===== src/rtl/atk16_mem_pkg.sv =====
// Shared types for the atk16 memory-side arbiter in front of bram_fsm.
package atk16_mem_pkg;

    localparam int DEF_ADDR_W = 16;
    localparam int DEF_DATA_W = 16;

    typedef enum logic [1:0] {
        ST_IDLE    = 2'd0,
        ST_ISSUE   = 2'd1,
        ST_RELEASE = 2'd2
    } arb_state_t;

    typedef enum logic {
        GNT_IF = 1'b0,
        GNT_DP = 1'b1
    } gnt_t;

endpackage


===== src/rtl/mem_arb_rr2.sv =====
// Two-requester round-robin grant: on contention the port that did not win last time wins.
module mem_arb_rr2
    import atk16_mem_pkg::*;
(
    input  logic i_if_req,
    input  logic i_dp_req,
    input  gnt_t i_last_grant,
    output logic o_valid,
    output gnt_t o_grant
);

    always_comb begin
        o_valid = i_if_req | i_dp_req;
        o_grant = GNT_IF;
        if (i_if_req && i_dp_req) begin
            o_grant = (i_last_grant == GNT_DP) ? GNT_IF : GNT_DP;
        end else if (i_dp_req) begin
            o_grant = GNT_DP;
        end
    end

endmodule


===== src/rtl/mem_arbiter.sv =====
// Fetch/data port arbiter onto bram_fsm: turns the level enable/done protocol into
// per-port req/ack pulses, with round-robin and a watchdog on mem_done.
//
// state      | meaning
// -----------+------------------------------------------------------------
// ST_IDLE    | no transaction; grants only while mem_done is low
// ST_ISSUE   | one enable held with stable addr/data, watchdog running
// ST_RELEASE | enables low, waiting for bram_fsm to drop mem_done
module mem_arbiter
    import atk16_mem_pkg::*;
#(
    parameter int ADDR_W  = DEF_ADDR_W,
    parameter int DATA_W  = DEF_DATA_W,
    parameter int TIMEOUT = 64
) (
    input  logic              clk,
    input  logic              rst,
    input  logic              if_req,
    input  logic [ADDR_W-1:0] if_addr,
    output logic              if_ack,
    output logic [DATA_W-1:0] if_rdata,
    input  logic              dp_req,
    input  logic              dp_we,
    input  logic [ADDR_W-1:0] dp_addr,
    input  logic [DATA_W-1:0] dp_wdata,
    output logic              dp_ack,
    output logic [DATA_W-1:0] dp_rdata,
    output logic [ADDR_W-1:0] mem_addr,
    output logic [DATA_W-1:0] mem_wdata,
    output logic              mem_read_en,
    output logic              mem_write_en,
    input  logic [DATA_W-1:0] mem_rdata,
    input  logic              mem_done,
    output logic              timeout_err
);

    localparam int             CNT_W    = (TIMEOUT < 2) ? 1 : $clog2(TIMEOUT + 1);
    localparam logic [CNT_W-1:0] CNT_LOAD = CNT_W'(TIMEOUT);
    localparam bit             WD_EN    = (TIMEOUT != 0);

    arb_state_t        r_state,      w_state_nxt;
    gnt_t              r_last_grant, w_last_nxt;
    gnt_t              r_gnt,        w_gnt_nxt;
    logic [CNT_W-1:0]  r_wd_cnt,     w_cnt_nxt;
    logic [ADDR_W-1:0] r_mem_addr,   w_addr_nxt;
    logic [DATA_W-1:0] r_mem_wdata,  w_wdata_nxt;
    logic              r_read_en,    w_read_en_nxt;
    logic              r_write_en,   w_write_en_nxt;
    logic              r_if_ack,     w_if_ack_nxt;
    logic              r_dp_ack,     w_dp_ack_nxt;
    logic [DATA_W-1:0] r_if_rdata,   w_if_rdata_nxt;
    logic [DATA_W-1:0] r_dp_rdata,   w_dp_rdata_nxt;
    logic              r_timeout_err, w_err_nxt;

    logic w_rr_valid;
    gnt_t w_rr_grant;

    mem_arb_rr2 u_rr2 (
        .i_if_req     (if_req),
        .i_dp_req     (dp_req),
        .i_last_grant (r_last_grant),
        .o_valid      (w_rr_valid),
        .o_grant      (w_rr_grant)
    );

    always_comb begin
        w_state_nxt    = r_state;
        w_last_nxt     = r_last_grant;
        w_gnt_nxt      = r_gnt;
        w_cnt_nxt      = r_wd_cnt;
        w_addr_nxt     = r_mem_addr;
        w_wdata_nxt    = r_mem_wdata;
        w_read_en_nxt  = r_read_en;
        w_write_en_nxt = r_write_en;
        w_if_ack_nxt   = 1'b0;
        w_dp_ack_nxt   = 1'b0;
        w_if_rdata_nxt = r_if_rdata;
        w_dp_rdata_nxt = r_dp_rdata;
        w_err_nxt      = r_timeout_err;

        case (r_state)
            ST_IDLE: begin
                // A high mem_done here is left over from before a reset or a slow release.
                if (!mem_done && w_rr_valid) begin
                    w_state_nxt = ST_ISSUE;
                    w_last_nxt  = w_rr_grant;
                    w_gnt_nxt   = w_rr_grant;
                    w_cnt_nxt   = CNT_LOAD;
                    if (w_rr_grant == GNT_IF) begin
                        w_addr_nxt    = if_addr;
                        w_read_en_nxt = 1'b1;
                    end else begin
                        w_addr_nxt     = dp_addr;
                        w_wdata_nxt    = dp_wdata;
                        w_read_en_nxt  = !dp_we;
                        w_write_en_nxt = dp_we;
                    end
                end
            end
            ST_ISSUE: begin
                if (mem_done || (WD_EN && r_wd_cnt == CNT_W'(1))) begin
                    w_state_nxt    = ST_RELEASE;
                    w_read_en_nxt  = 1'b0;
                    w_write_en_nxt = 1'b0;
                    if (r_gnt == GNT_IF) begin
                        w_if_ack_nxt = 1'b1;
                    end else begin
                        w_dp_ack_nxt = 1'b1;
                    end
                    if (mem_done) begin
                        if (r_gnt == GNT_IF) begin
                            w_if_rdata_nxt = mem_rdata;
                        end else if (r_read_en) begin
                            w_dp_rdata_nxt = mem_rdata;
                        end
                    end else begin
                        w_err_nxt = 1'b1;
                    end
                end else begin
                    w_cnt_nxt = r_wd_cnt - 1'b1;
                end
            end
            ST_RELEASE: begin
                if (!mem_done) begin
                    w_state_nxt = ST_IDLE;
                end
            end
            default: begin
                w_state_nxt = ST_IDLE;
            end
        endcase
    end

    always_ff @(posedge clk or negedge rst) begin
        if (!rst) begin
            r_state       <= ST_IDLE;
            r_last_grant  <= GNT_DP;
            r_gnt         <= GNT_IF;
            r_wd_cnt      <= '0;
            r_mem_addr    <= '0;
            r_mem_wdata   <= '0;
            r_read_en     <= 1'b0;
            r_write_en    <= 1'b0;
            r_if_ack      <= 1'b0;
            r_dp_ack      <= 1'b0;
            r_if_rdata    <= '0;
            r_dp_rdata    <= '0;
            r_timeout_err <= 1'b0;
        end else begin
            r_state       <= w_state_nxt;
            r_last_grant  <= w_last_nxt;
            r_gnt         <= w_gnt_nxt;
            r_wd_cnt      <= w_cnt_nxt;
            r_mem_addr    <= w_addr_nxt;
            r_mem_wdata   <= w_wdata_nxt;
            r_read_en     <= w_read_en_nxt;
            r_write_en    <= w_write_en_nxt;
            r_if_ack      <= w_if_ack_nxt;
            r_dp_ack      <= w_dp_ack_nxt;
            r_if_rdata    <= w_if_rdata_nxt;
            r_dp_rdata    <= w_dp_rdata_nxt;
            r_timeout_err <= w_err_nxt;
        end
    end

    assign if_ack       = r_if_ack;
    assign if_rdata     = r_if_rdata;
    assign dp_ack       = r_dp_ack;
    assign dp_rdata     = r_dp_rdata;
    assign mem_addr     = r_mem_addr;
    assign mem_wdata    = r_mem_wdata;
    assign mem_read_en  = r_read_en;
    assign mem_write_en = r_write_en;
    assign timeout_err  = r_timeout_err;

endmodule


===== config.mk =====
export PLATFORM = asap7
export DESIGN_NAME = mem_arbiter
export DESIGN_NICKNAME = d
export VERILOG_FILES = /design/src/rtl/atk16_mem_pkg.sv /design/src/rtl/mem_arb_rr2.sv /design/src/rtl/mem_arbiter.sv
export SDC_FILE = /design/constraint.sdc
export NUM_CORES = 1
export LEC_CHECK = 0
export BUFFER_PORTS_ARGS = -buffer_cell BUFx2_ASAP7_75t_R
export CAP_MARGIN = 20
export CORE_AREA = 1 1 11.8 12
export CORNER = TC
export DETAILED_ROUTE_END_ITERATION = 16
export DIE_AREA = 0 0 12.8 13
export GPL_ROUTABILITY_DRIVEN = 0
export PLACE_DENSITY = 0.84
export SETUP_SLACK_MARGIN = 40.0
export SLEW_MARGIN = 20
export SYNTH_ARGS = -nofsm -noshare
export SYNTH_HDL_FRONTEND = slang
export SYNTH_SLANG_ARGS = --single-unit

===== constraint.sdc =====
# times in ps, capacitances in fF
create_clock -name clk -period 330 [get_ports clk]
set_input_delay 66 -clock clk [delete_from_list [all_inputs] [get_ports clk]]
set_output_delay 66 -clock clk [all_outputs]
set_load 0.5 [all_outputs]

Word level (Yosys, flattened, before mapping)
Cells that the tools add are included.
{"block": "word_totals", "ff_bits": 80, "input_bits": 70, "output_inout_bits": 69, "wordCells": 65}
{"block": "op_classes", "addsub": 1, "eq_ne": 8, "muxes": 24, "bitwise": 3, "n_reduce_logical": 16}
{"op": "$mux 16", "n": 1}
{"op": "$reduce_and 3->1", "n": 5}
{"op": "$mux 1", "n": 14}
{"op": "$mux 7", "n": 2}
{"op": "$pmux 7 s2", "n": 1}
{"op": "$ne 2x2->1 const B", "n": 5}
{"op": "$reduce_and 4->1", "n": 2}
{"op": "$eq 7x1->1 const B", "n": 1}
{"op": "$sub 7x1->7 const B", "n": 1}
{"op": "$mux 2", "n": 3}
{"op": "$pmux 2 s3", "n": 1}
{"op": "$reduce_and 5->1", "n": 1}
{"op": "$pmux 1 s2", "n": 2}
{"op": "$eq 2x1->1 const B", "n": 1}
{"op": "$eq 2x2->1 const B", "n": 1}
{"op": "$logic_and 1x1->1", "n": 2}
{"op": "$logic_not 1->1", "n": 2}
{"op": "$logic_not 2->1", "n": 1}
{"op": "$not 1->1", "n": 2}
{"op": "$reduce_and 2->1", "n": 1}
{"op": "$reduce_bool 2->1", "n": 1}
{"op": "$logic_or 1x1->1", "n": 1}
{"op": "$or 1x1->1", "n": 1}

Depth between registers and ports, before layout
Gate-level depths: netlist of run 1.
{"block": "depth", "ltp_word": 5, "depth_mapped": 7, "mapped_depth_nobuf": 4}

By module
From an unflattened synthesis of run 1, not the netlist that was laid out.
{"block": "hier_totals", "hier_cells": 392, "hier_area_um2": 55.448}
{"module": "mem_arbiter", "n_inst": 1, "cells_per_inst": 389, "area_per_inst_um2": 55.185}
{"module": "mem_arb_rr2", "n_inst": 1, "cells_per_inst": 3, "area_per_inst_um2": 0.262}

Least setup slack after synthesis of run 1
No wires, ideal clock.
{"block": "synth_path", "kind": "input port to flip-flop", "from": "input dp_req", "to": "register r_wd_cnt[5]", "arrival_time_ps": 221.1, "t_required_ps": 309.1, "path_slack_ps": 88.0, "cell_stages": 6, "cell_sequence": "BUFx3 -> NOR2x1 -> NOR3x1 -> BUFx4f -> AOI21x1 -> AO221x2"}
{"block": "synth_between", "elab_chain_cells": 4}
{"element": "start, declared", "line": "mem_arbiter.sv:22", "text": "input logic dp_req,"}
{"element": "$or 1x1->1", "line": "mem_arb_rr2.sv:13", "text": "o_valid = i_if_req | i_dp_req;"}
{"element": "$logic_and 1x1->1", "line": "mem_arbiter.sv:84", "text": "if (!mem_done && w_rr_valid) begin"}
{"element": "$ne 2x2->1 (no source line)"}
{"element": "$reduce_and 3->1 (no source line)"}
{"element": "end signal, assigned", "line": "mem_arbiter.sv:153", "text": "r_wd_cnt <= w_cnt_nxt;"}
{"element": "end, declared", "line": "mem_arbiter.sv:44", "text": "logic [CNT_W-1:0] r_wd_cnt, w_cnt_nxt;"}
No other way between the ends.
A chain may end at the register's enable or synchronous reset.

Final worst setup path of run 1
{"block": "layout_path", "from": "register r_state[1]", "to": "register r_mem_wdata[6] (netlist: mem_wdata[6])"}
{"block": "layout_between", "elab_chain_cells": 2}
{"element": "start, declared", "line": "mem_arbiter.sv:41", "text": "arb_state_t r_state, w_state_nxt;"}
{"element": "start signal, assigned", "line": "mem_arbiter.sv:150", "text": "r_state <= w_state_nxt;"}
{"element": "$logic_not 2->1", "line": "mem_arbiter.sv:81", "text": "case (r_state)"}
{"element": "$reduce_and 3->1 (no source line)"}
{"element": "end signal, assigned", "line": "mem_arbiter.sv:155", "text": "r_mem_wdata <= w_wdata_nxt;"}
{"element": "end, declared", "line": "mem_arbiter.sv:46", "text": "logic [DATA_W-1:0] r_mem_wdata, w_wdata_nxt;"}
No other way between the ends.

==> results.sh, run 1 <==
export IMPL_outcome="finished, final reports clean"
export IMPL_cts_buffers=9
export IMPL_tritoncts="done"
export IMPL_via_count=4218
export IMPL_fin_crit_sh=0.833
export IMPL_period_minus_slack_ps=275
export IMPL_cp_num_buf_inv=0
export IMPL_place_ws_ps=47.5
export IMPL_post_dp_cell_area_um2=71.4
export IMPL_finalPower_mw=1.36
export IMPL_routed_wl_mm=1.12
export IMPL_num_io_pins=139
export IMPL_crit_type="reg -> reg"
export IMPL_die_y_um=13
export IMPL_critPathCaptureType="flip-flop"
export IMPL_max_freq_ghz=3.64
export IMPL_cts_buffer_depth=2
export IMPL_grt_pass1_vias=4093
export IMPL_post_cts_setup_buffers=0
export IMPL_vdd_ir_drop_worst_mv=9.32
export IMPL_clkTransAtPathRegs_ps=27
export IMPL_syn_area_um2=57.1
export IMPL_critical_path_max_stage_delay_ps=89
export IMPL_ys_ff_latch=80
export IMPL_layout_drive_gt1_share=0.363
export IMPL_grt_usage=0.0827
export IMPL_final_cell_area_um2=73.4
export IMPL_critPathSlowestCell="DFFASRHQNx1"
export IMPL_dieArea_um2=166
export IMPL_fin_nets=684
export IMPL_worstPathMaxFanout=17
export IMPL_yosysSeqAreaShare=0.531
export IMPL_first_pass_iters=4
export IMPL_critPathRequiredTime_ps=376
export IMPL_synth_distinct_cells=30
export IMPL_path_common_cell="NAND2x1"
export IMPL_num_antenna_cells=0
export IMPL_worstMarginPinSlew_ps=126
export IMPL_hold_violations=0
export IMPL_fin_ws_ps=55.0
export IMPL_grt_max_degree=71
export IMPL_slew_headroom=0.608
export IMPL_drtIter0Drc=93
export IMPL_netlist_instances=402
export IMPL_post_route_util=0.632
export IMPL_synth_ff_type="DFFASRHQNx1"
export IMPL_layout_cells_non_filler=699
export IMPL_die_width_um=12.8
export IMPL_avgSynthCellArea_um2=0.142
export IMPL_n_fill_cell=603
export IMPL_clock_latency_ps=63
export IMPL_leakagePower_nw=47.0
export IMPL_place_inst=682
export IMPL_via_per_inst=6.03
export IMPL_antenna_left=0
export IMPL_path_cells="NAND2x1 -> NOR3x1 -> NAND2x1 -> AO21x1"
export IMPL_crit_family="simple AND/OR/NAND/NOR gates"
export IMPL_max_cap_violations=0
export IMPL_hold_class="in -> async"
export IMPL_routedWlPerCell_um=1.60
export IMPL_start_kind="flip-flop"
export IMPL_final_cell_mix="BUFx2 (139), INVx1 (80), DFFASRHQNx1 (80), TIEHIx1 (80), AO21x1 (57)"
export IMPL_core_um2=116
export IMPL_cts_sinks=80
export IMPL_p_per_area_nw_per_um2=18500
export IMPL_grt_first_pass_wirelength_mm=1.83
export IMPL_yosysWarnings=1
export IMPL_setup_tns_final_ps=0
export IMPL_synthArstFlopShare=1.00
export IMPL_grt_overflow=0
export IMPL_start_util=0.492
export IMPL_drc=0
export IMPL_place_hpwl_um=866
export IMPL_final_common_cell="BUFx2"
export IMPL_rsz0062_at_grt="no"
export IMPL_slew_violations=0
export IMPL_clock_skew_ps=3.85
export IMPL_clock_root_buffer="BUFx4"
export IMPL_rows=40
export IMPL_io_buffers=138
export IMPL_setup_viol=0
export IMPL_syn2layout_area_growth_pct=28.5
export IMPL_cp_arrival_ps=321
export IMPL_htreeDepth=3
export IMPL_hold_ws_ps=13.9
registers in the layout, summed over array words and instances, names as in the netlist:
register and flops:
r_gnt 1, r_state 2, mem_read_en 1, timeout_err 1, if_rdata 16, mem_wdata 16
mem_addr 16, dp_rdata 16, r_wd_cnt 7, if_ack 1, r_last_grant 1, mem_write_en 1
dp_ack 1
layer usage:
metal	wire [um]	track usage	up-vias
M1	-	-	1631
M2	412	0.186	2214
M3	488	0.150	316
M4	172	0.0467	57
M5	44	0.0279	0
M6	0	0	0
M7	0	0	-
timing repair:
item	CTS	global route
endpoints found under the hold margin	10	0
gates resized for setup	0	0
hold buffers	1	0
synthesized netlist by cell type (2+ instances only):
master / n / share of area
OA211x2: 20 / 0.041
INVx1: 80 / 0.061
AND3x1: 21 / 0.032
BUFx2: 8 / 0.010
BUFx6f: 5 / 0.013
INVx2: 2 / 0.0020
OR3x1: 2 / 0.0031
OA21x2: 33 / 0.059
AO21x1: 57 / 0.087
DFFASRHQNx1: 80 / 0.53
AND4x1: 2 / 0.0036
BUFx3: 7 / 0.011
BUFx4f: 4 / 0.0082
AOI21x1: 2 / 0.0041
AND2x2: 5 / 0.0077
OAI21x1: 2 / 0.0041
NAND2x1: 38 / 0.058
NOR2x1: 22 / 0.034
layout make-up:
type | count | area [um2] | share of cell area
tie | 80 | 3.50 | 0.0477
sequential | 80 | 30.3 | 0.413
inverter | 82 | 3.62 | 0.0493
tap | 80 | 2.33 | 0.0318
clock inverter | 6 | 0.831 | 0.0113
clock buffer | 10 | 1.12 | 0.0153
multi-input combinational | 215 | 20.7 | 0.283
timing repair buffer | 146 | 10.9 | 0.149
path summary, 6_finish.rpt:
path | from | to | slack (ps) | depth (start not counted)
max | r_state[1] | mem_wdata[6] | 55 | 4
max reg2reg | r_state[1] | mem_wdata[6] | 55 | 4
min in group clk | dp_we | mem_read_en | 15 | 2
min | rst | mem_addr[10] | 14 | 2
min reg2reg | timeout_err | timeout_err | 66 | 2
max in group asynchronous | rst | r_last_grant | 212 | 3
kinds of logic (layout without fill, tap and decap cells):
group / Yosys count / count (layout) / share of synthesized area
buffers and inverters: 106 / 244 / 0.105
other: 1 / 80 / 0.000766
and+or+nand+nor: 95 / 95 / 0.150
DFF: 80 / 80 / 0.531
AOI/OAI and AO/OA: 120 / 120 / 0.213
worst register-to-register path, stage by stage, from the launching register on:
cell	delay (ps)
DFFASRHQNx1	89
NAND2x1	35
NOR3x1	29
NAND2x1	69
AO21x1	37
power breakdown:
part           leakage [nW]  total (mW)  switching (mW)  internal, mW
clock network          2.15       0.183           0.110        0.0734
logic                  30.8       0.592           0.259         0.333
registers              14.1       0.585           0.103         0.482
Power figures use the tool's default switching activity.
==> run 2, diff against run 1 <==
==> constraint.sdc (replaced) <==
# times in ps, capacitances in fF
create_clock -name clk -period 265 [get_ports clk]
set_input_delay 53 -clock clk [delete_from_list [all_inputs] [get_ports clk]]
set_output_delay 53 -clock clk [all_outputs]
set_load 0.5 [all_outputs]
==> results.sh, run 2 (synthesized netlist as in run 1, its figures left out) <==
export IMPL_first_pass_iters=4
export IMPL_io_buffers=138
export IMPL_clock_latency_ps=64
export IMPL_vdd_ir_drop_worst_mv=12.2
export IMPL_drc=0
export IMPL_grt_usage=0.0859
export IMPL_leakagePower_nw=53.3
export IMPL_worstMarginPinSlew_ps=119
export IMPL_cts_buffer_depth=2
export IMPL_setup_tns_final_ps=0
export IMPL_clock_skew_ps=4.50
export IMPL_routed_wl_mm=1.20
export IMPL_final_cell_mix="BUFx2 (140), DFFASRHQNx1 (80), TIEHIx1 (80), INVx1 (79), AO21x1 (56)"
export IMPL_route_m3_wl_um=550
export IMPL_rrSetupSlack_ps=34
export IMPL_crit_type="reg -> reg"
export IMPL_fin_nets=717
export IMPL_holdPathStages=2
export IMPL_rows=40
export IMPL_final_common_cell="BUFx2"
export IMPL_switching_share=0.341
export IMPL_drtIter0Drc=73
export IMPL_crit_path_start="r_state[1]"
export IMPL_max_cap_violations=0
export IMPL_cts_sinks=80
export IMPL_p_int_mw=1.18
export IMPL_p_sw_uw=611
export IMPL_hold_violations=0
export IMPL_wirelength_m2_um=418
export IMPL_critPathCaptureType="flip-flop"
export IMPL_cp_arrival_ps=278
export IMPL_p_seq_frac=0.399
export IMPL_critPathRequiredTime_ps=312
export IMPL_htreeDepth=3
export IMPL_die_y_um=13
export IMPL_clockPowerShare=0.123
export IMPL_rsz0062_at_grt="yes"
export IMPL_core_um2=116
export IMPL_finalPower_mw=1.79
export IMPL_max_freq_ghz=4.33
export IMPL_tritoncts="done"
export IMPL_syn2layout_area_growth_pct=35.0
export IMPL_hold_class="in -> reg"
export IMPL_layout_drive_gt1_share=0.411
export IMPL_place_hpwl_um=879
export IMPL_slew_headroom=0.628
export IMPL_dieArea_um2=166
export IMPL_grt_first_pass_wirelength_mm=1.89
export IMPL_clock_root_buffer="BUFx4"
export IMPL_routedWlPerCell_um=1.64
export IMPL_pwr_share_comb=0.478
export IMPL_cts_buffers=9
export IMPL_grt_max_degree=57
export IMPL_fin_crit_sh=0.871
export IMPL_clkTransAtPathRegs_ps=26
export IMPL_num_antenna_cells=0
export IMPL_die_width_um=12.8
export IMPL_start_util=0.492
export IMPL_p_per_area_nw_per_um2=23300
export IMPL_grt_pass1_vias=4068
export IMPL_hold_start="mem_rdata[9]"
export IMPL_post_route_util=0.664
export IMPL_period_minus_slack_ps=231
export IMPL_route_m4_wl_um=184
export IMPL_hold_ws_ps=8.03
export IMPL_worstPathMaxFanout=16
export IMPL_via_per_inst=6.06
export IMPL_via_count=4437
export IMPL_top_layer_used="M6"
export IMPL_r2r_end="dp_rdata[12]"
export IMPL_worstHoldEndpoint="if_rdata[9]"
export IMPL_r2r_cells=5
export IMPL_grt_overflow=0
export IMPL_num_io_pins=139
export IMPL_slew_violations=0
export IMPL_start_kind="flip-flop"
export IMPL_reg2reg_from="r_state[1]"
export IMPL_outcome="finished, final reports clean"
export IMPL_antenna_left=0
export IMPL_setup_viol=0
==> run 2: changes by cell type in the layout (fill, tap and decap cells not counted), sizes merged <==
cell  before  now
INV       87   86
BUF      156  190
==> run 2: how the worst max path moves through the flow <==
stage / end / slack [ps] / depth (start not counted)
6_report: dp_rdata[12] / 34 / 5
5_1_grt: mem_wdata[6] / 28 / 5
4_1_cts: r_wd_cnt[1] / 36 / 5
3_5_place_dp: dp_rdata[14] / 18 / 6
3_3_place_gp: dp_rdata[14] / 21 / 6
2_1_floorplan: r_wd_cnt[5] / 29 / 6
==> run 2: layout make-up <==
type / count / area (um2)
fill: 550 / 39.0
sequential: 80 / 30.3
multi-input combinational: 215 / 21.1
timing repair buffer: 179 / 14.3
inverter: 82 / 3.63
tie: 80 / 3.50
tap: 80 / 2.33
clock buffer: 11 / 1.20
clock inverter: 5 / 0.671
==> run 2: power groups by stage <==
stage,Combinational (mW),Clock [mW],Sequential (mW)
CTS,0.808,0.223,0.715
floorplan,0.544,0,0.717
finish,0.857,0.221,0.716
global placement,0.760,0,0.728
global route,0.905,0.234,0.725
detailed placement,0.770,0,0.730
==> run 2: critical path, cell delays in order (launching register included) <==
cell         delay (ps)
DFFASRHQNx1          73
INVx1                16
OR5x1                48
BUFx10               34
NAND2x1              15
OA21x2               24
==> run 2: timing repair <==
| action | CTS | global route |
|---|---|---|
| hold buffers | 2 | 1 |
| setup buffers | 8 | 8 |
| gates cloned | 1 | 2 |
| endpoints found under the hold margin | 1 | 1 |
| resized for setup | 8 | 16 |
| setup endpoints to repair | 57 | 81 |
| pin swaps | 14 | 4 |
==> run 2: routing by layer <==
metal  track usage  vias to the layer above
M1               -                     1697
M2           0.194                     2331
M3           0.155                      347
M4          0.0500                       60
M5          0.0279                        2
M6               0                        0
M7               0                        -
==> run 2: metrics by stage <==
step                setup slack [ps]  cell area [um2]  cells
detailed placement              18.2             72.4    694
global route                    28.1             77.1    732
global placement                20.6             72.4    694
CTS                             35.7             75.6    721
finish                          34.2             77.1    732
floorplan                       28.7             60.8    481
==> run 3, diff against run 2 <==
--- a/config.mk
+++ b/config.mk
@@ -5,10 +5,11 @@
 export SDC_FILE = /design/constraint.sdc
 export NUM_CORES = 1
 export LEC_CHECK = 0
-export BUFFER_PORTS_ARGS = -buffer_cell BUFx2_ASAP7_75t_R
+export BUFFER_PORTS_ARGS = -buffer_cell BUFx3_ASAP7_75t_R
 export CAP_MARGIN = 20
 export CORE_AREA = 1 1 11.8 12
 export CORNER = TC
+export CTS_CLUSTER_DIAMETER = 8
 export DETAILED_ROUTE_END_ITERATION = 16
 export DIE_AREA = 0 0 12.8 13
 export GPL_ROUTABILITY_DRIVEN = 0
==> results.sh, run 3 (synthesized netlist as in run 1, its figures left out) <==
export IMPL_outcome="finished, final reports clean"
export IMPL_routedWlPerCell_um=1.66
export IMPL_grt_pass1_vias=4188
export IMPL_clock_root_buffer="BUFx4"
export IMPL_io_buffers=138
export IMPL_fin_crit_sh=0.861
export IMPL_critPathSlowestCell="DFFASRHQNx1"
export IMPL_final_cell_mix="BUFx3 (166), DFFASRHQNx1 (80), TIEHIx1 (80), INVx1 (79), AO21x1 (56)"
export IMPL_drtIter0Drc=117
export IMPL_setup_viol=0
export IMPL_antenna_left=0
export IMPL_tritoncts="done"
export IMPL_slew_headroom=0.597
export IMPL_pwr_share_comb=0.492
export IMPL_cp_num_buf_inv=1
export IMPL_cts_sinks=80
export IMPL_path_cells="OR5x1 -> BUFx10 -> NAND2x1 -> OA21x2"
export IMPL_place_hpwl_um=914
export IMPL_drc=0
export IMPL_cts_buffers=9
export IMPL_clockPowerShare=0.122
export IMPL_p_sw_uw=604
export IMPL_fin_nets=714
export IMPL_max_freq_ghz=4.38
export IMPL_final_common_cell="BUFx3"
export IMPL_clock_latency_ps=63
export IMPL_via_count=4429
export IMPL_switching_share=0.327
export IMPL_p_seq_frac=0.387
export IMPL_critical_path_max_stage_delay_ps=77
export IMPL_n_fill_cell=567
export IMPL_die_width_um=12.8
export IMPL_grt_usage=0.0870
export IMPL_first_pass_iters=6
export IMPL_critPathCaptureType="flip-flop"
export IMPL_num_io_pins=139
export IMPL_period_minus_slack_ps=228
export IMPL_routed_wl_mm=1.21
export IMPL_num_antenna_cells=0
export IMPL_p_per_area_nw_per_um2=23600
export IMPL_rsz0062_at_grt="yes"
export IMPL_via_per_inst=6.08
export IMPL_rows=40
export IMPL_core_um2=116
export IMPL_htreeDepth=3
export IMPL_worstMarginPinSlew_ps=129
export IMPL_layout_drive_gt1_share=0.401
export IMPL_die_y_um=13
export IMPL_cts_buffer_depth=2
export IMPL_post_dp_cell_area_um2=74.6
export IMPL_critPathRequiredTime_ps=311
export IMPL_setup_tns_final_ps=0
export IMPL_clkTransAtPathRegs_ps=25
export IMPL_crit_type="reg -> reg"
export IMPL_syn2layout_area_growth_pct=37.2
export IMPL_p_int_mw=1.25
export IMPL_grt_max_degree=36
export IMPL_hold_violations=0
export IMPL_dieArea_um2=166
export IMPL_start_util=0.492
export IMPL_crit_family="flip-flops"
export IMPL_worstPathMaxFanout=32
export IMPL_leakagePower_nw=57.6
export IMPL_max_cap_violations=0
export IMPL_final_cell_area_um2=78.4
export IMPL_hold_class="in -> reg"
export IMPL_slew_violations=0
export IMPL_clock_skew_ps=4.05
export IMPL_start_kind="flip-flop"
export IMPL_vdd_ir_drop_worst_mv=13.0
export IMPL_grt_overflow=0
export IMPL_cp_arrival_ps=274
export IMPL_grt_first_pass_wirelength_mm=1.91
run 3: cell count changes in the layout (fill, tap and decap cells not counted), moves of 2 or more:
| cell | delta |
|---|---|
| BUFx10 | +2 |
| BUFx2 | -137 |
| BUFx3 | +137 |
| BUFx6f | -2 |
| NAND2x1 | +4 |
| NAND2x2 | -4 |
run 3: path summary, 6_finish.rpt:
path / slack (ps) / cells past startpoint / end / start
min in group asynchronous: 15 / 2 / r_wd_cnt[0] / rst
hold / removal: 7 / 2 / if_rdata[11] / mem_rdata[11]
setup / recovery: 37 / 4 / dp_rdata[15] / r_state[0]
hold reg to reg: 69 / 2 / mem_wdata[0] / mem_wdata[0]
max in group asynchronous: 172 / 3 / mem_addr[10] / rst
setup reg to reg: 37 / 4 / dp_rdata[15] / r_state[0]
run 3: power by group through the flow:
stage | logic, mW | registers, mW | clock network (mW)
after floorplan | 0.544 | 0.717 | 0
after global placement | 0.832 | 0.726 | 0
after detailed placement | 0.846 | 0.729 | 0
after CTS | 0.864 | 0.717 | 0.227
after global routing | 0.957 | 0.725 | 0.238
final | 0.909 | 0.715 | 0.225
run 3: area by class of cell:
type	count	area [um2]	area share
well taps	80	2.33	0.0298
clock inverters	3	0.292	0.00372
inverters	82	3.63	0.0463
tie cells	80	3.50	0.0447
clock buffers	12	1.40	0.0179
repair buffers	176	16.0	0.205
flip-flops and latches	80	30.3	0.387
multi-input cells	215	20.8	0.266
run 3: worst register-to-register path: stages, from the launching register on:
cell and delay [ps]:
DFFASRHQNx1 77, OR5x1 55, BUFx10 35, NAND2x1 23, OA21x2 23
run 3: timing repair:
action / in CTS / in global routing
hold endpoints to repair: 1 / 1
setup buffers: 4 / 11
resized for setup: 3 / 11
hold buffers: 1 / 1
gates cloned: 0 / 2
setup endpoints to repair: 29 / 80
pin swaps: 6 / 21
run 3: stage by stage:
| stage | utilization | total power, mW | std cells | hold WS [ps] | setup WS, ps |
|---|---|---|---|---|---|
| 3_3_place_gp | 0.642 | 1.56 | 694 | 69.5 | 26.9 |
| 6_report | 0.675 | 1.85 | 728 | 6.68 | 36.9 |
| 5_1_grt | 0.675 | 1.92 | 728 | 2.83 | 26.3 |
| 4_1_cts | 0.662 | 1.81 | 714 | 1.71 | 35.1 |
| 2_1_floorplan | - | 1.26 | 481 | 26.3 | 28.7 |
| 3_5_place_dp | 0.642 | 1.58 | 694 | 69.3 | 20.7 |
run 3: layer usage:
metal  global-route usage  vias to the layer above  wire length (um)
M4                 0.0471                       64               192
M3                  0.163                      342               555
M7                      0                        -                 0
M6                      0                        0                 0
M2                  0.189                     2333               407
M1                      -                     1690                 -
M5                 0.0326                        0                54
